===== config.mk =====
export PLATFORM = asap7
export DESIGN_NAME = hams_bram_stream_reader_flat
export DESIGN_NICKNAME = d
export VERILOG_FILES = /design/src/rtl/hams_bram_stream_reader_if.sv /design/src/rtl/hams_bram_stream_reader.sv /design/src/flat_wrapper.sv
export SDC_FILE = /design/constraint.sdc
export NUM_CORES = 1
export LEC_CHECK = 0
export CAP_MARGIN = 5
export CORE_MARGIN = 1
export CORE_UTILIZATION = 50
export CORNER = BC
export DETAILED_ROUTE_END_ITERATION = 16
export DONT_BUFFER_PORTS = 1
export PLACE_DENSITY_LB_ADDON = 0.3
export SLEW_MARGIN = 20
export SYNTH_ARGS = -nofsm -noshare
export SYNTH_HDL_FRONTEND = slang
export SYNTH_SLANG_ARGS = --single-unit

===== constraint.sdc =====
# times in ps, capacitances in fF
create_clock -name clk -period 250 [get_ports clk]
set_clock_uncertainty 20 [all_clocks]
set_input_delay 37.5 -clock clk [delete_from_list [all_inputs] [get_ports clk]]
set_output_delay 37.5 -clock clk [all_outputs]
set_load 10 [all_outputs]

===== src/rtl/hams_bram_stream_reader_if.sv =====
// Bundles the control, BRAM and stream signals of the BRAM stream reader.
// The master side is the reader; the slave side is the surrounding system.
`timescale 1ns/1ps
interface hams_bram_stream_reader_if #(
  parameter int DATA_DEPTH = 16,
  parameter int DATA_WIDTH = 8
);
  localparam int AW = $clog2(DATA_DEPTH);

  logic                  start;
  logic [AW-1:0]         base_addr;
  logic [AW:0]           len;
  logic                  busy;
  logic                  done;
  logic [AW-1:0]         bram_addr;
  logic                  bram_wr_en;
  logic [DATA_WIDTH-1:0] bram_rd_data;
  logic                  m_valid;
  logic                  m_ready;
  logic [DATA_WIDTH-1:0] m_data;
  logic                  m_last;

  modport master (
    input  start, base_addr, len, bram_rd_data, m_ready,
    output busy, done, bram_addr, bram_wr_en, m_valid, m_data, m_last
  );

  modport slave (
    output start, base_addr, len, bram_rd_data, m_ready,
    input  busy, done, bram_addr, bram_wr_en, m_valid, m_data, m_last
  );
endinterface


===== src/rtl/hams_bram_stream_reader.sv =====
// Reads a burst of words from a registered-output BRAM and streams them out
// through a valid/ready port, buffering returning data in a 2-entry FIFO.
//
// state | meaning
// ------+------------------------------------------------------------
// IDLE  | waiting for start; base_addr/len sampled here
// RUN   | issuing reads and streaming beats until the last is accepted
// DONE  | one-cycle completion pulse, then back to IDLE
`timescale 1ns/1ps
module hams_bram_stream_reader #(
  parameter int DATA_DEPTH = 16,
  parameter int DATA_WIDTH = 8
) (
  input logic clk,
  input logic rst_n,
  hams_bram_stream_reader_if.master bus
);
  localparam int AW = $clog2(DATA_DEPTH);
  localparam int LW = AW + 1;

  typedef enum logic [1:0] {S_IDLE, S_RUN, S_DONE} state_t;

  state_t                state_q, state_d;
  logic [AW-1:0]         base_q;
  logic [AW-1:0]         addr_q;
  logic [AW-1:0]         rd_addr;
  logic [LW-1:0]         len_q;
  logic [LW-1:0]         issued_q;
  logic [LW-1:0]         popped_q;
  logic                  inflight_q;
  logic [DATA_WIDTH-1:0] fifo_mem [2];
  logic                  rd_ptr_q;
  logic                  wr_ptr_q;
  logic [1:0]            fifo_cnt_q;
  logic [2:0]            occ;
  logic                  valid;
  logic                  pop;
  logic                  issue;
  logic                  start_ok;
  logic                  last_beat;

  // Handshake and read-issue decisions. A read is only issued when the FIFO
  // is guaranteed to have room for its data one cycle later.
  always_comb begin
    start_ok  = (state_q == S_IDLE) && bus.start;
    valid     = (fifo_cnt_q != 2'd0);
    pop       = valid && bus.m_ready;
    occ       = {1'b0, fifo_cnt_q} + {2'b00, inflight_q} - {2'b00, pop};
    issue     = (state_q == S_RUN) && (issued_q < len_q) && (occ < 3'd2);
    rd_addr   = base_q + issued_q[AW-1:0];
    last_beat = pop && (popped_q == len_q - LW'(1));
  end

  // State register.
  always_ff @(posedge clk) begin
    if (!rst_n) state_q <= S_IDLE;
    else        state_q <= state_d;
  end

  // Next-state logic.
  always_comb begin
    state_d = state_q;
    case (state_q)
      S_IDLE: if (bus.start) state_d = (bus.len == '0) ? S_DONE : S_RUN;
      S_RUN:  if (last_beat) state_d = S_DONE;
      S_DONE: state_d = S_IDLE;
      default: state_d = S_IDLE;
    endcase
  end

  // Outputs: status from the state, stream from the FIFO head, address held
  // between reads so the BRAM sees a stable value.
  always_comb begin
    bus.busy       = (state_q != S_IDLE);
    bus.done       = (state_q == S_DONE);
    bus.bram_wr_en = 1'b0;
    bus.bram_addr  = issue ? rd_addr : addr_q;
    bus.m_valid    = valid;
    bus.m_data     = fifo_mem[rd_ptr_q];
    bus.m_last     = valid && (popped_q == len_q - LW'(1));
  end

  // Burst bookkeeping, read tracking and the 2-entry FIFO.
  always_ff @(posedge clk) begin
    if (!rst_n) begin
      base_q      <= '0;
      addr_q      <= '0;
      len_q       <= '0;
      issued_q    <= '0;
      popped_q    <= '0;
      inflight_q  <= 1'b0;
      rd_ptr_q    <= 1'b0;
      wr_ptr_q    <= 1'b0;
      fifo_cnt_q  <= 2'd0;
      fifo_mem[0] <= '0;
      fifo_mem[1] <= '0;
    end else begin
      if (start_ok) begin
        base_q   <= bus.base_addr;
        len_q    <= bus.len;
        issued_q <= '0;
        popped_q <= '0;
      end
      if (issue) begin
        addr_q   <= rd_addr;
        issued_q <= issued_q + LW'(1);
      end
      // Read data lands one cycle after its address; only capture reads we
      // actually issued, so stale data after reset is dropped.
      inflight_q <= issue;
      if (inflight_q) begin
        fifo_mem[wr_ptr_q] <= bus.bram_rd_data;
        wr_ptr_q           <= ~wr_ptr_q;
      end
      if (pop) begin
        rd_ptr_q <= ~rd_ptr_q;
        popped_q <= popped_q + LW'(1);
      end
      fifo_cnt_q <= fifo_cnt_q + {1'b0, inflight_q} - {1'b0, pop};
    end
  end
endmodule


===== src/flat_wrapper.sv =====
// flat-port wrapper written by rule: the top's interface ports become plain ports
module hams_bram_stream_reader_flat 
#(
  parameter int DATA_DEPTH = 16,
  parameter int DATA_WIDTH = 8
)
  (clk, rst_n, bus_start, bus_base_addr, bus_len, bus_bram_rd_data, bus_m_ready, bus_busy, bus_done, bus_bram_addr, bus_bram_wr_en, bus_m_valid, bus_m_data, bus_m_last);
  hams_bram_stream_reader_if #(.DATA_DEPTH(DATA_DEPTH), .DATA_WIDTH(DATA_WIDTH)) bus_i ();
  input logic clk;
  input logic rst_n;
  input wire logic [$bits(bus_i.start)-1:0] bus_start;
  input wire logic [$bits(bus_i.base_addr)-1:0] bus_base_addr;
  input wire logic [$bits(bus_i.len)-1:0] bus_len;
  input wire logic [$bits(bus_i.bram_rd_data)-1:0] bus_bram_rd_data;
  input wire logic [$bits(bus_i.m_ready)-1:0] bus_m_ready;
  output wire logic [$bits(bus_i.busy)-1:0] bus_busy;
  output wire logic [$bits(bus_i.done)-1:0] bus_done;
  output wire logic [$bits(bus_i.bram_addr)-1:0] bus_bram_addr;
  output wire logic [$bits(bus_i.bram_wr_en)-1:0] bus_bram_wr_en;
  output wire logic [$bits(bus_i.m_valid)-1:0] bus_m_valid;
  output wire logic [$bits(bus_i.m_data)-1:0] bus_m_data;
  output wire logic [$bits(bus_i.m_last)-1:0] bus_m_last;
  assign bus_i.start = bus_start;
  assign bus_i.base_addr = bus_base_addr;
  assign bus_i.len = bus_len;
  assign bus_i.bram_rd_data = bus_bram_rd_data;
  assign bus_i.m_ready = bus_m_ready;
  assign bus_busy = bus_i.busy;
  assign bus_done = bus_i.done;
  assign bus_bram_addr = bus_i.bram_addr;
  assign bus_bram_wr_en = bus_i.bram_wr_en;
  assign bus_m_valid = bus_i.m_valid;
  assign bus_m_data = bus_i.m_data;
  assign bus_m_last = bus_i.m_last;
  hams_bram_stream_reader #(.DATA_DEPTH(DATA_DEPTH), .DATA_WIDTH(DATA_WIDTH)) u_core (.clk(clk), .rst_n(rst_n), .bus(bus_i));
endmodule

===== asap7_excerpts/config.mk =====
# Excerpt of asap7/config.mk
# The design's config.mk overrides what is set with ?=.
export DONT_USE_CELLS          = *x1p*_ASAP7* *xp*_ASAP7*
export DONT_USE_CELLS          += SDF* ICG*
export PLACE_DENSITY ?= 0.60
export MIN_ROUTING_LAYER       ?= M2
export MIN_CLK_ROUTING_LAYER   ?= M4
export MAX_ROUTING_LAYER       ?= M7

===== asap7_excerpts/tech.lef =====
# Excerpt of asap7/lef/asap7_tech_1x_201209.lef
LAYER M2
  TYPE ROUTING ;
  DIRECTION HORIZONTAL ;
  WIDTH 0.018 ;
  PITCH 0.045 0.036 ;
END M2
LAYER M3
  TYPE ROUTING ;
  DIRECTION VERTICAL ;
  PITCH 0.036 ;
  WIDTH 0.018 ;
END M3
LAYER M4
  TYPE ROUTING ;
  DIRECTION HORIZONTAL ;
  PITCH 0.048 ;
  WIDTH 0.024 ;
END M4
LAYER M5
  TYPE ROUTING ;
  DIRECTION VERTICAL ;
  PITCH 0.048 ;
  WIDTH 0.024 ;
END M5
LAYER M6
  TYPE ROUTING ;
  DIRECTION HORIZONTAL ;
  PITCH 0.064 ;
  WIDTH 0.032 ;
END M6
LAYER M7
  TYPE ROUTING ;
  DIRECTION VERTICAL ;
  PITCH 0.064 ;
  WIDTH 0.032 ;
  TYPE ROUTING ;
  DIRECTION VERTICAL ;
END M7
# Excerpt of asap7/lef/asap7sc7p5t_28_R_1x_220121a.lef
SITE asap7sc7p5t
  CLASS CORE ;
  SIZE 0.054 BY 0.270 ;
END asap7sc7p5t

===== asap7_excerpts/setRC.tcl =====
# Excerpt of asap7/setRC.tcl
# Resistance in kohm and capacitance in fF, per um of wire. Final timing uses extracted values instead.
set_layer_rc -layer M2 -resistance 4.62311E-02 -capacitance 1.84542E-01
set_layer_rc -layer M3 -resistance 3.63251E-02 -capacitance 1.53955E-01
set_layer_rc -layer M4 -resistance 2.03083E-02 -capacitance 1.89434E-01
set_layer_rc -layer M5 -resistance 1.93005E-02 -capacitance 1.71593E-01
set_layer_rc -layer M6 -resistance 1.18619E-02 -capacitance 1.76146E-01
set_layer_rc -layer M7 -resistance 1.25311E-02 -capacitance 1.47030E-01
set_wire_rc -signal -resistance 3.23151E-02 -capacitance 1.73323E-01
set_wire_rc -clock -resistance 5.13971E-02 -capacitance 1.44549E-01

===== asap7_excerpts/cells.lib =====
/* Parts of the Liberty data used for synthesis and timing (excerpt, values as in the source). It
   holds, for a selection of cell families, the type with the most instances after synthesis (run
   1). Some cells of the worst setup path after synthesis (run 1) are included. Some of that path's
   arcs have their delay table, with only the index points near the path's slews and loads. Of an
   arc's conditions, only those that set its delay on the path are kept. Further tables are
   examples, with their first few index points only. Units and nominal conditions, the same in each
   file, are given once. Other cells, attributes and tables are omitted. */
/* asap7/lib/NLDM/asap7sc7p5t_AO_RVT_FF_nldm_211120.lib.gz */
library (asap7sc7p5t_AO_RVT_FF_nldm_211120) {
  delay_model : table_lookup;
  capacitive_load_unit (1,ff);
  leakage_power_unit : "1pW";
  time_unit : "1ps";
  voltage_unit : "1V";
  nom_temperature : 0;
  nom_voltage : 0.77;
  operating_conditions (PVT_0P77V_0C) {
    process : 1;
    temperature : 0;
    voltage : 0.77;
  }
  lu_table_template (delay_template_7x7_x1) {
    variable_1 : input_net_transition;
    variable_2 : total_output_net_capacitance;
  }
  cell (AO211x2_ASAP7_75t_R) {
    area : 0.23328;
    pin (Y) {
      direction : output;
      function : "(A1 * A2) + (B) + (C)";
      timing () {
        related_pin : "C";
        timing_sense : positive_unate;
        timing_type : combinational;
        when : "(A1 * !A2 * !B)";
        cell_rise (delay_template_7x7_x1) {
          index_1 ("5, 10, 20");
          index_2 ("1.44, 2.88");
          values ( \
            "15.9285, 18.464", \
            "17.341, 19.8679", \
            "20.3069, 22.825" \
          );
        }
      }
    }
    pin (A1) {
      direction : input;
      capacitance : 0.99904;
      rise_capacitance : 0.983469;
      fall_capacitance : 0.99904;
    }
    pin (A2) {
      direction : input;
      capacitance : 0.946684;
      rise_capacitance : 0.937693;
      fall_capacitance : 0.946684;
    }
    pin (B) {
      direction : input;
      capacitance : 0.903784;
      rise_capacitance : 0.888468;
      fall_capacitance : 0.903784;
    }
    pin (C) {
      direction : input;
      capacitance : 0.944065;
      rise_capacitance : 0.944065;
      fall_capacitance : 0.942056;
    }
  }
}
/* asap7/lib/NLDM/asap7sc7p5t_INVBUF_RVT_FF_nldm_220122.lib.gz */
library (asap7sc7p5t_INVBUF_RVT_FF_nldm_211120) {
  lu_table_template (delay_template_7x7_x1) {
    variable_1 : input_net_transition;
    variable_2 : total_output_net_capacitance;
  }
  cell (INVx1_ASAP7_75t_R) {
    area : 0.04374;
    pin (Y) {
      direction : output;
      function : "!A";
      timing () {
        related_pin : "A";
        timing_sense : negative_unate;
        timing_type : combinational;
        cell_fall (delay_template_7x7_x1) {
          index_1 ("20, 40");
          index_2 ("1.44, 2.88");
          values ( \
            "10.1602, 14.3589", \
            "13.0167, 18.6943" \
          );
        }
      }
    }
    pin (A) {
      direction : input;
      capacitance : 0.683716;
      rise_capacitance : 0.683678;
      fall_capacitance : 0.683716;
    }
  }
}
/* asap7/lib/NLDM/asap7sc7p5t_OA_RVT_FF_nldm_211120.lib.gz */
library (asap7sc7p5t_OA_RVT_FF_nldm_211120) {
  cell (OA211x2_ASAP7_75t_R) {
    area : 0.11664;
    leakage_power () {
      value : 109.87;
    }
    pin (Y) {
      direction : output;
      function : "(A1 * B * C) + (A2 * B * C)";
    }
    pin (A1) {
      direction : input;
      capacitance : 0.541166;
      rise_capacitance : 0.536639;
      fall_capacitance : 0.541166;
    }
    pin (A2) {
      direction : input;
      capacitance : 0.570419;
      rise_capacitance : 0.570067;
      fall_capacitance : 0.570419;
    }
    pin (B) {
      direction : input;
      capacitance : 0.437017;
      rise_capacitance : 0.437017;
      fall_capacitance : 0.430291;
    }
    pin (C) {
      direction : input;
      capacitance : 0.447261;
      rise_capacitance : 0.447261;
      fall_capacitance : 0.439142;
    }
  }
}
/* asap7/lib/NLDM/asap7sc7p5t_SIMPLE_RVT_FF_nldm_211120.lib.gz */
library (asap7sc7p5t_SIMPLE_RVT_FF_nldm_250407) {
  lu_table_template (delay_template_7x7) {
    variable_1 : input_net_transition;
    variable_2 : total_output_net_capacitance;
  }
  cell (NAND2x1_ASAP7_75t_R) {
    area : 0.08748;
    cell_leakage_power : 73.0228;
    leakage_power () {
      value : 73.0228;
    }
    pin (Y) {
      direction : output;
      function : "(!A) + (!B)";
    }
    pin (A) {
      direction : input;
      capacitance : 1.07898;
      rise_capacitance : 1.07898;
      fall_capacitance : 1.04531;
    }
    pin (B) {
      direction : input;
      capacitance : 1.08055;
      rise_capacitance : 1.07894;
      fall_capacitance : 1.08055;
    }
  }
  cell (XNOR2x2_ASAP7_75t_R) {
    area : 0.16038;
    pin (Y) {
      direction : output;
      function : "(A * B) + (!A * !B)";
      timing () {
        related_pin : "B";
        timing_sense : non_unate;
        timing_type : combinational;
        cell_rise (delay_template_7x7) {
          index_1 ("5, 10");
          index_2 ("1.44, 2.88, 5.76");
          values ( \
            "20.2804, 22.5535, 26.6155", \
            "21.748, 24.0141, 28.081" \
          );
        }
      }
    }
    pin (A) {
      direction : input;
      capacitance : 1.08224;
      rise_capacitance : 1.07583;
      fall_capacitance : 1.08224;
    }
    pin (B) {
      direction : input;
      capacitance : 1.01434;
      rise_capacitance : 1.01434;
      fall_capacitance : 0.918217;
    }
  }
}
/* asap7/lib/NLDM/asap7sc7p5t_SEQ_RVT_FF_nldm_220123.lib */
library (asap7sc7p5t_SEQ_RVT_FF_nldm_220123) {
  lu_table_template (delay_template_7x7) {
    variable_1 : input_net_transition;
    variable_2 : total_output_net_capacitance;
  }
  power_lut_template (passive_power_template_7x1) {
    variable_1 : input_transition_time;
  }
  cell (DFFHQNx1_ASAP7_75t_R) {
    area : 0.2916;
    leakage_power () {
      value : 150.698;
    }
    pin (QN) {
      direction : output;
      function : "IQN";
      timing () {
        related_pin : "CLK";
        timing_sense : non_unate;
        timing_type : rising_edge;
        cell_rise (delay_template_7x7) {
          index_1 ("5, 10, 20");
          index_2 ("2.88, 5.76");
          values ( \
            "42.5329, 51.6495", \
            "44.0722, 53.2093", \
            "46.6707, 55.7888" \
          );
        }
      }
    }
    pin (CLK) {
      direction : input;
      capacitance : 0.52201;
      rise_capacitance : 0.517449;
      fall_capacitance : 0.52201;
      internal_power () {
        when : "(!D * !QN)";
        fall_power (passive_power_template_7x1) {
          index_1 ("5, 10, 20");
          values ( \
            "0.729938, 0.724046, 0.718802" \
          );
        }
      }
    }
    pin (D) {
      direction : input;
      capacitance : 0.62135;
      rise_capacitance : 0.62135;
      fall_capacitance : 0.619256;
    }
    ff (IQN,IQNN) {
      clocked_on : "CLK";
      next_state : "!D";
    }
  }
}

# Word level (Yosys, flattened, before mapping)
# Memory sizes are Yosys's and may differ from the RTL's. A register that Yosys moved wholly into a read port is not among the register bits.
# Index checks and enable logic that the tools add are counted.
[op_classes]
eq_ne = 5
mux = 17
reduce_logical = 14
shift = 0
n_addsub = 8
n_div = 0
order_cmp = 2
bitwise_logic = 2
multipliers = 0
[op_table]
columns = ["cell", "count"]
rows = [
  ["$mux W5", 3],
  ["$add A5 B1 Y5 const B", 2],
  ["$mux W1", 8],
  ["$mux W8", 1],
  ["$reduce_bool A2 Y1", 4],
  ["$reduce_or A8 Y1", 1],
  ["$logic_and A1 B1 Y1", 6],
  ["$mux W2", 3],
  ["$eq A5 B5 Y1", 1],
  ["$logic_not A5 Y1", 1],
  ["$lt A5 B5 Y1", 1],
  ["$sub A5 B1 Y5 const B", 1],
  ["$add A4 B4 Y4", 1],
  ["$mux W4", 1],
  ["$pmux W2 S2", 1],
  ["$add A2 B1 Y3", 1],
  ["$lt A3 B2 Y1 const B", 1],
  ["$sub A3 B1 Y3", 1],
  ["$add A2 B1 Y2", 1],
  ["$eq A2 B1 Y1 const B", 1],
  ["$eq A2 B2 Y1 const B", 1],
  ["$logic_not A2 Y1", 1],
  ["$ne A2 B1 Y1 const B", 1],
  ["$ne A2 B2 Y1 const B", 1],
  ["3 further kinds", 4],
]
[totals]
ramBits = 16
register_bits = 30
memories = 1
latch_bits = 0
wordCells = 59
romBits = 0
[mem_list]
columns = ["memory", "depth", "word_bits", "read_ports", "rd_clocked_by_memory_dff", "write_ports", "line", "source"]
rows = [
  ["u_core.fifo_mem", 2, 8, 1, 1, 2, "hams_bram_stream_reader.sv:31", "logic [DATA_WIDTH-1:0] fifo_mem [2];"],
]

# Logic depth before layout (Yosys ltp)
# Gate-level depths: netlist (run 1).
[depth]
word_depth = 6
mapped_depth = 8
ltp_nobuf = 8

# Worst setup path before layout (run 1)
# No wires, ideal clock.
[synth_timing]
path_type = "register to output"
from = "reg u_core.issued_q[0]"
to = "out bus_bram_addr[3]"
path_buffers = 0
required_ps = 192.5
stages_incl_launch_ff = 9
arrival_time_ps = 205.8
setup_slack_ps = -13.3
path_cell_list = "DFFHQNx1 NOR2x1 FAx1 INVx1 FAx1 XNOR2x2 XNOR2x2 AO211x2 OA21x2"
[synth_via]
elab_chain_cells = 4
[synth_rtl]
columns = ["element", "line", "source"]
rows = [
  ["start, declared", "hams_bram_stream_reader.sv:28", "logic [LW-1:0] issued_q;"],
  ["start signal, assigned", "hams_bram_stream_reader.sv:106", "issued_q <= issued_q + LW'(1);"],
  ["$lt A5 B5 Y1", "hams_bram_stream_reader.sv:49", "issue = (state_q == S_RUN) && (issued_q < len_q) && (occ < 3'd2);"],
  ["$logic_and A1 B1 Y1 (2 in a row)", "hams_bram_stream_reader.sv:49", ""],
  ["$mux W4 (*)", "hams_bram_stream_reader.sv:77", "bus.bram_addr = issue ? rd_addr : addr_q;"],
  ["end, declared", "flat_wrapper.sv:18", "output wire logic [$bits(bus_i.bram_addr)-1:0] bus_bram_addr;"],
]
# Every way passes the cells marked *; elsewhere a longest branch is shown, timed or not.

# Worst setup path after layout (run 1)
[layout_timing]
from = "reg u_core.base_q[0]"
to = "out bus_bram_addr[3]"
[layout_via]
elab_chain_cells = 2
[layout_rtl]
columns = ["element", "line", "source"]
rows = [
  ["start, declared", "hams_bram_stream_reader.sv:24", "logic [AW-1:0] base_q;"],
  ["start signal, assigned", "hams_bram_stream_reader.sv:99", "base_q <= bus.base_addr;"],
  ["$add A4 B4 Y4", "hams_bram_stream_reader.sv:50", "rd_addr = base_q + issued_q[AW-1:0];"],
  ["$mux W4", "hams_bram_stream_reader.sv:77", ""],
]
# No other way between the ends.

# Cells and area after synthesis (run 1), for the excerpt's cell types
[synth_cells_by_type]
columns = ["lib_cell", "count", "total_area_um2"]
rows = [
  ["DFFHQNx1", 47, 13.705],
  ["OA211x2", 35, 4.082],
  ["NAND2x1", 35, 3.062],
  ["INVx1", 33, 1.443],
  ["XNOR2x2", 5, 0.802],
  ["AO211x2", 4, 0.933],
  ["other types (31)", 128, 13.209],
  ["total", 287, 37.237],
]

# Slew, load and delay along the worst setup path after synthesis (run 1)
# No wires, ideal clock.
[synth_path_start]
path_type = "register to output"
launch_clk_at_ps = 0.0
[synth_path_arcs]
columns = ["lib_cell", "arc", "edges", "input_transition_ps", "fanout", "load_fF", "arc_delay_ps", "out_arrival_ps"]
rows = [
  ["DFFHQNx1", "CLK to QN", "rise to rise", 0.0, 7, 4.97, 47.6, 47.6],
  ["NOR2x1", "A to Y", "rise to fall", 37.6, 1, 1.65, 17.1, 64.7],
  ["FAx1", "CI to CON", "fall to rise", 19.1, 1, 0.68, 17.5, 82.2],
  ["INVx1", "A to Y", "rise to fall", 26.7, 1, 1.65, 11.8, 94.0],
  ["FAx1", "CI to CON", "fall to rise", 14.4, 1, 1.01, 17.8, 111.9],
  ["XNOR2x2", "B to Y", "rise to fall", 28.7, 1, 0.92, 27.9, 139.8],
  ["XNOR2x2", "B to Y", "fall to rise", 7.4, 1, 0.94, 20.2, 160.0],
  ["AO211x2", "C to Y", "rise to rise", 7.7, 2, 1.07, 16.0, 176.0],
  ["OA21x2", "B to Y", "rise to rise", 9.0, 1, 10.00, 29.7, 205.8],
]
[synth_path_end]
arrival_time_ps = 205.8
required_ps = 192.5
setup_slack_ps = -13.3

==> results of run 1 <==
cell usage after synthesis, drive strengths merged (4+ instances only):
library cell | number | area share, %
OA21 | 20 | 5.5
INV | 36 | 4.3
AND5 | 4 | 1.3
AND4 | 5 | 1.4
AND3 | 12 | 2.9
XOR2 | 5 | 2.2
DFFHQN | 47 | 37
NAND2 | 35 | 8.2
OA211 | 35 | 11
BUF | 16 | 3.4
AO211 | 4 | 2.5
AND2 | 12 | 2.8
OR4 | 7 | 2.0
OR3 | 8 | 1.9
AO21 | 10 | 2.3
XNOR2 | 7 | 3.1
state kept, by name, indices dropped and copies added, names as in the netlist, named ones only:
register / cells
u_core.state_q: 2
u_core.issued_q: 5
u_core.rd_ptr_q: 1
u_core.popped_q: 5
u_core.addr_q: 4
u_core.len_q: 5
u_core.inflight_q: 1
u_core.fifo_mem: 16
u_core.wr_ptr_q: 1
u_core.fifo_cnt_q: 2
u_core.base_q: 4
power groups by stage:
stage / logic [µW] / registers, µW / clock network, µW
4_1_cts: 235 / 325 / 197
2_1_floorplan: 192 / 333 / 0
3_5_place_dp: 199 / 336 / 0
6_report: 237 / 324 / 195
5_1_grt: 246 / 326 / 205
3_3_place_gp: 199 / 336 / 0
layer usage:
layer  GRT usage (%)  up-vias  part of all wire (%)
M1                 -     1117                     -
M2              17.0     1457                    40
M3              15.0      162                    47
M4              2.79       29                    10
M5              1.96        0                   3.1
M6                 0        0                     0
M7                 0        -                     0
worst max-delay path by stage:
stage                                               start          endpoint  slack (ps)  cells past startpoint
after CTS                   u_core.base_q[0]$_SDFFE_PN0P_  bus_bram_addr[3]         -54                      8
after global placement      u_core.base_q[0]$_SDFFE_PN0P_  bus_bram_addr[3]          -1                      8
final                       u_core.base_q[0]$_SDFFE_PN0P_  bus_bram_addr[3]         -53                      8
after global routing      u_core.issued_q[0]$_SDFFE_PN0P_  bus_bram_addr[3]         -63                      8
after detailed placement    u_core.base_q[0]$_SDFFE_PN0P_  bus_bram_addr[3]          -4                      8
after floorplan           u_core.issued_q[0]$_SDFFE_PN0P_  bus_bram_addr[3]          -7                      8
cell usage in the layout (no fill, tap or decap), drive strengths merged:
| master | instances |
|---|---|
| BUF | 75 |
| AOI21 | 1 |
| OA211 | 35 |
| AO21 | 10 |
| XNOR2 | 7 |
| AOI22 | 3 |
| AND4 | 5 |
| AND5 | 4 |
| XOR2 | 5 |
| INV | 37 |
| OA21 | 21 |
| AOI211 | 2 |
| OR5 | 2 |
| OAI22 | 1 |
| FA | 2 |
| NOR3 | 1 |
| AO32 | 2 |
| AO22 | 2 |
| NAND3 | 1 |
| NOR2 | 3 |
| OA22 | 1 |
| DFFHQN | 47 |
| TIELO | 1 |
| OR3 | 8 |
| NAND2 | 35 |
| OR4 | 7 |
| AO211 | 4 |
| OR2 | 2 |
| AND3 | 12 |
| AND2 | 12 |
critical path: stages, from the launching register on:
cell and delay [ps]:
DFFHQNx1 45, NOR2x1 14, FAx1 17, INVx1 12, FAx1 18, XNOR2x2 28, XNOR2x2 20, AO211x2 16
OA21x2 30
cell type report:
class	instances	area [µm²]
fill	360	27.2
multi-input combinational	188	21.1
sequential	47	13.7
timing repair buffer	68	5.42
tap	62	1.81
inverter	36	1.62
clock buffer	7	0.919
clock inverter	1	0.102
tie	1	0.0437
cell families after synthesis:
group	count (synthesis)	synth area share [%]
adder cells (fa/ha/maj)	2	1.10
AO/OA/AOI/OAI	81	25.8
XOR/XNOR	12	5.29
AND/OR/NAND/NOR	92	23.1
buffers and inverters	52	7.75
other	1	0.117
flip-flops	47	36.8
what timing repair did:
action | CTS | global route
gates resized for setup | 9 | 0
endpoints found under the hold margin | 46 | 4
pin swaps | 11 | 4
setup buffers | 10 | 1
cloned | 1 | 0
hold buffers | 43 | 1
endpoints found under the setup margin | 5 | 5
per-stage QoR:
stage,area [µm²],setup TNS (ps),worst slack (ps)
CTS,44.5,-141,-54.4
detailed placement,38.9,-3.84,-3.84
finish,44.7,-138,-52.7
global placement,38.9,-0.975,-0.975
global route,44.7,-180,-63.2
floorplan,37.3,-7.18,-7.18
==> parameters.txt, run 1 <==
Parameter                              Value

Status
  Run status ... finished, violations left
  Violated checks ... negative setup slack

Setup path
  Endpoint class of the critical path ... output pin
  Worst endpoint required time ... 193 ps
  Internal reg-to-reg setup slack ... 25 ps
  Crit Reg-Reg Endpoint ... u_core.state_q[1]$_SDFFE_PN0P_
  Kind of critical path ... flop to output pin
  Type of origin of the critical path ... flop
  Register-to-Register Path Depth ... 7
  Reg-to-Reg Start ... u_core.len_q[2]$_SDFFE_PN0P_
  Arr. time, crit path ... 245 ps
  Largest fanout on the critical path ... 2

Clocking
  Clock latency on the worst-skew pair ... 43 ps
  Maximum clock insertion buffer count ... 2
  CTS H-Tree Depth ... 2
  Master cell of the clock root buffer ... BUFx2
  TritonCTS clock tree ... done
  Total clock buffers created by CTS ... 5
  Clock Sink Count ... 47
  Clock slew seen by the registers of the worst setup and hold paths ... 34 ps

Power and ir drop
  Cell Pwr Density ... 16900 mW/mm²
  Reported leakage power ... 0.0303 µW
  Clock share of power ... 25.8%
  Switch share ... 33.1%
  Power Total ... 757 µW
  Flop pwr share ... 42.9%
  Combinational cell fraction of total power ... 31.4%
  Internal power contribution ... 506 µW
  Net load switching power ... 251 µW
  Peak VDD IR ... 4210 µV

Drt
  Routed Antenna Nets ... 0
  WL M4 ... 70 µm
  Detailed Route WL ... 685 µm
  Via count ... 2765
  Detailed-routing wirelength on M2 ... 272 µm
  Detailed Routing Iterations Pass 1 ... 4
  Drc violations ... 0
  Number of DRC violations after detailed-routing iteration 0 ... 85
  Length of routed M3 wiring ... 322 µm
  Post-detailed-route via-to-cell ratio ... 6.74
  Drt wl/cell ... 1.67 µm

Global route
  Via count of the first global-routing pass ... 2602
  Global-route congestion overflow total ... 0
  Global-route usage over all layers ... 7.56%
  Global-route wire length before repair ... 1130 µm
  Maximum number of pins on one net before global-route repair ... 48

Synthesis
  Main flop type after synthesis ... DFFHQNx1
  Warnings, synthesis ... 1
  Ys async rst share ... 0%
  Post-synthesis net count ... 310
  Cell area after technology mapping ... 37.2 µm²
  Register area share after synthesis ... 36.8%
  Synth Area per Inst ... 0.130 µm²
  #FFs+latches synth ... 47
  Distinct cell type count after synthesis ... 37
  Post-synthesis instance total ... 287

Cells and area
  Diode count ... 0
  Total number of nets in the final design ... 370
  Core Util, Final ... 62.2%
  Proportion of layout cells with a drive suffix above 1 ... 50.3%
  Number of standard cells in the layout, taps in and fillers out ... 410
  Area grow syn2layout ... 20.0%

Floorplanning
  Core Rows ... 31
  Horizontal extent of the die ... 10.6 µm
  Die height ... 10.6 µm
  Die ar. ... 113 µm²
  Starting utilization of the core area ... 51.8%
  Total I/O pin count ... 38
  Core region area ... 71.9 µm²

Timing
  Worst max-slew margin expressed relative to the limit ... 67.4%
  Smallest setup slack after layout ... -52.7 ps
  Ratio of final minimum period to clock period ... 121%
  Unrepaired setup endpoints after global routing ... yes
  Highest achievable clock rate ... 3.30 GHz
  Smallest hold slack ... 2.43 ps
  Fin. max-slew vios ... 0
  Minimum period implied by the final worst setup slack ... 303 ps
  Slew at the pin with the worst max-slew slack ... 104 ps
  Hold violation count in the final report ... 0
  # setup viols final ... 5

Place
  Port Buf Inserts ... 0
  Sum of net half-perimeters after detailed placement ... 438 µm
  Final Wtd Congestion ... 0.526
  Placed Cells incl. Taps ... 346

Min path
  Terminating pin of the worst hold path ... u_core.state_q[1]$_SDFFE_PN0P_
  HP Start ... bus_m_ready
  Hold Crit Class ... primary input to flop
  Count of cells along the worst hold path ... 4

Job
  Number of maximum-capacitance constraint violations ... 0
(Power assumes the default switching activity.)
==> inputs of run 2 (changes only) <==
PLACE_DENSITY = 0.78   (was unset)
PLACE_DENSITY_LB_ADDON = unset   (was 0.3)
==> run 2 against run 1 <==
Compared with the run above:
- the flow still finishes with violations (negative setup slack)
- wire length up 0.58%
- critical path depth unchanged
- fmax down 0.25%
- register-to-register slack better by 4 ps
- combinational power down 2%
- via count up 0.58%
- non-clock buffer count down 4
- sequential power about the same
- critical endpoint unchanged
==> parameters.txt, run 2 (synthesized netlist as in run 1, its figures left out) <==
Parameter                              Value

Timing
  Smallest setup slack after layout ... -53.5 ps (-0.758 ps)
  Hold violation count in the final report ... 0 (unchanged)
  Unrepaired setup endpoints after global routing ... yes
  Minimum period implied by the final worst setup slack ... 303 ps (+0.758 ps)
  Ratio of final minimum period to clock period ... 121% (+0.30 points)
  # setup viols final ... 5 (unchanged)
  Worst max-slew margin expressed relative to the limit ... 67.5% (+0.073 points)
  Slew at the pin with the worst max-slew slack ... 104 ps (-0.232 ps)
  Fin. max-slew vios ... 0 (unchanged)
  Highest achievable clock rate ... 3.30 GHz (-0.25%)
  Smallest hold slack ... 2.09 ps (-0.339 ps)

Place
  Final Wtd Congestion ... 0.525 (-0.11%)
  Sum of net half-perimeters after detailed placement ... 442 µm (+0.87%)
  Port Buf Inserts ... 0 (unchanged)
  Placed Cells incl. Taps ... 347 (+0.29%)

Power and ir drop
  Peak VDD IR ... 5620 µV (+33%)
  Cell Pwr Density ... 18300 mW/mm² (+8.3%)
  Reported leakage power ... 0.0303 µW (about the same)
  Power Total ... 819 µW (+8.2%)

Setup path
  Capturing instance or port of the critical path ... bus_bram_addr[3]
  Largest fanout on the critical path ... 2 (unchanged)
  Type of origin of the critical path ... flop
  Setup crit start ... u_core.base_q[0]$_SDFFE_PN0P_
  Reg-to-Reg Start ... u_core.base_q[0]$_SDFFE_PN0P_
  Crit Reg-Reg Endpoint ... u_core.addr_q[3]$_SDFF_PN0_
  Endpoint class of the critical path ... output pin
  Worst endpoint required time ... 193 ps (about the same)
  Register-to-Register Path Depth ... 8 (+1)
  Internal reg-to-reg setup slack ... 29 ps (+4 ps)
  Kind of critical path ... flop to output pin
  Arr. time, crit path ... 246 ps (about the same)

Drt
  Detailed Route WL ... 689 µm (+0.58%)
  Routed Antenna Nets ... 0 (unchanged)
  Post-detailed-route via-to-cell ratio ... 6.87 (+1.8%)
  Detailed Routing Iterations Pass 1 ... 4 (unchanged)
  Drt wl/cell ... 1.70 µm (+1.8%)
  Drc violations ... 0 (unchanged)
  Via count ... 2781 (+0.58%)
  Number of DRC violations after detailed-routing iteration 0 ... 78 (-8.2%)

Global route
  Global-route wire length before repair ... 1140 µm (+1.5%)
  Via count of the first global-routing pass ... 2570 (-1.2%)
  Global-route usage over all layers ... 7.66% (+0.10 points)
  Maximum number of pins on one net before global-route repair ... 48 (unchanged)
  Global-route congestion overflow total ... 0 (unchanged)

Floorplanning
  Core region area ... 71.9 µm² (unchanged)
  Horizontal extent of the die ... 10.6 µm (unchanged)
  Total I/O pin count ... 38 (unchanged)
  Starting utilization of the core area ... 51.8% (unchanged)
  Die ar. ... 113 µm² (unchanged)
  Die height ... 10.6 µm (unchanged)
  Core Rows ... 31 (unchanged)

Clocking
  Total clock buffers created by CTS ... 5 (unchanged)
  Clock slew seen by the registers of the worst setup and hold paths ... 33 ps (about the same)
  Master cell of the clock root buffer ... BUFx2
  TritonCTS clock tree ... done
  CTS H-Tree Depth ... 2 (unchanged)
  Maximum clock insertion buffer count ... 2 (unchanged)
  Clock latency on the worst-skew pair ... 42 ps (about the same)
  Clock Sink Count ... 47 (unchanged)

Job
  Number of maximum-capacitance constraint violations ... 0 (unchanged)

Status
  Violated checks ... negative setup slack
  Run status ... finished, violations left

Cells and area
  Number of standard cells in the layout, taps in and fillers out ... 405 (-1.2%)
  Total number of nets in the final design ... 365 (-1.4%)
  Diode count ... 0 (unchanged)
  Most frequent standard cell in the layout excluding fill and tap cells ... BUFx2
  Proportion of layout cells with a drive suffix above 1 ... 49.3% (-1.0 points)
  Max FFs per register ... 16 (unchanged)
  Core Util, Final ... 62.2% (about the same)
  Biggest register ... u_core.fifo_mem
  Most frequent cells in the layout ... BUFx2, DFFHQNx1, OA211x2
  Area grow syn2layout ... 20.0% (about the same)

Min path
  Hold Crit Class ... primary input to flop
## run 2: worst min-delay path by stage
stage,cells after the start,start,to
finish,2,bus_start,u_core.len_q[0]$_SDFFE_PN0P_
global placement,1,rst_n,u_core.fifo_cnt_q[1]$_SDFF_PN0_
global route,2,bus_start,u_core.len_q[0]$_SDFFE_PN0P_
detailed placement,1,rst_n,u_core.popped_q[4]$_SDFFE_PN0P_
floorplan,2,bus_len[4],u_core.state_q[1]$_SDFFE_PN0P_
CTS,4,bus_len[0],u_core.state_q[1]$_SDFFE_PN0P_
## run 2: cell type report
cell class | instances | area (µm²)
tie cells | 1 | 0.0437
fillers | 332 | 27.2
repair buffers | 64 | 5.06
flip-flops and latches | 47 | 13.7
well taps | 62 | 1.81
clock buffers | 8 | 1.47
multi-input cells | 187 | 20.9
inverters | 36 | 1.62
## run 2: worst max-delay path: stages, from the launching register on
cell and delay, ps:
DFFHQNx1 45, NOR2x1 14, FAx1 18, INVx1 12, FAx1 18, XNOR2x2 29, XNOR2x2 21, AO211x2 16
OA21x2 30
## run 2: per-layer routing
metal / global-route usage (%) / wire length, µm / part of all wire [%] / up-vias
M7: 0 / 0 / 0 / -
M6: 0 / 0 / 0 / 0
M5: 1.43 / 13 / 1.9 / 0
M4: 2.94 / 75 / 11 / 21
M3: 14.6 / 321 / 47 / 170
M2: 18.3 / 278 / 40 / 1487
M1: - / - / - / 1103
## run 2: power breakdown
part | internal [µW] | switching (µW) | total, µW | leakage [µW]
logic | 99.9 | 132 | 232 | 0.0212
clock network | 161 | 100 | 262 | 0.00136
registers | 309 | 16.8 | 325 | 0.00777
total | 570 | 250 | 819 | 0.0303
## run 2: repair_timing
action | 4_1_cts | 5_1_grt
hold endpoints to repair | 46 | 0
resized for setup | 8 | 2
hold buffers | 41 | 0
setup buffers | 7 | 3
pin swaps | 11 | 7
setup endpoints to repair | 5 | 5
## run 2: metrics by stage
step | instance area (µm²) | setup WS, ps | TNS [ps]
after detailed placement | 39.0 | -3.75 | -3.75
final | 44.7 | -53.5 | -148
after CTS | 44.5 | -53.1 | -149
after floorplan | 37.3 | -7.18 | -7.18
after global routing | 44.7 | -60.3 | -182
after global placement | 39.0 | -0.580 | -0.580
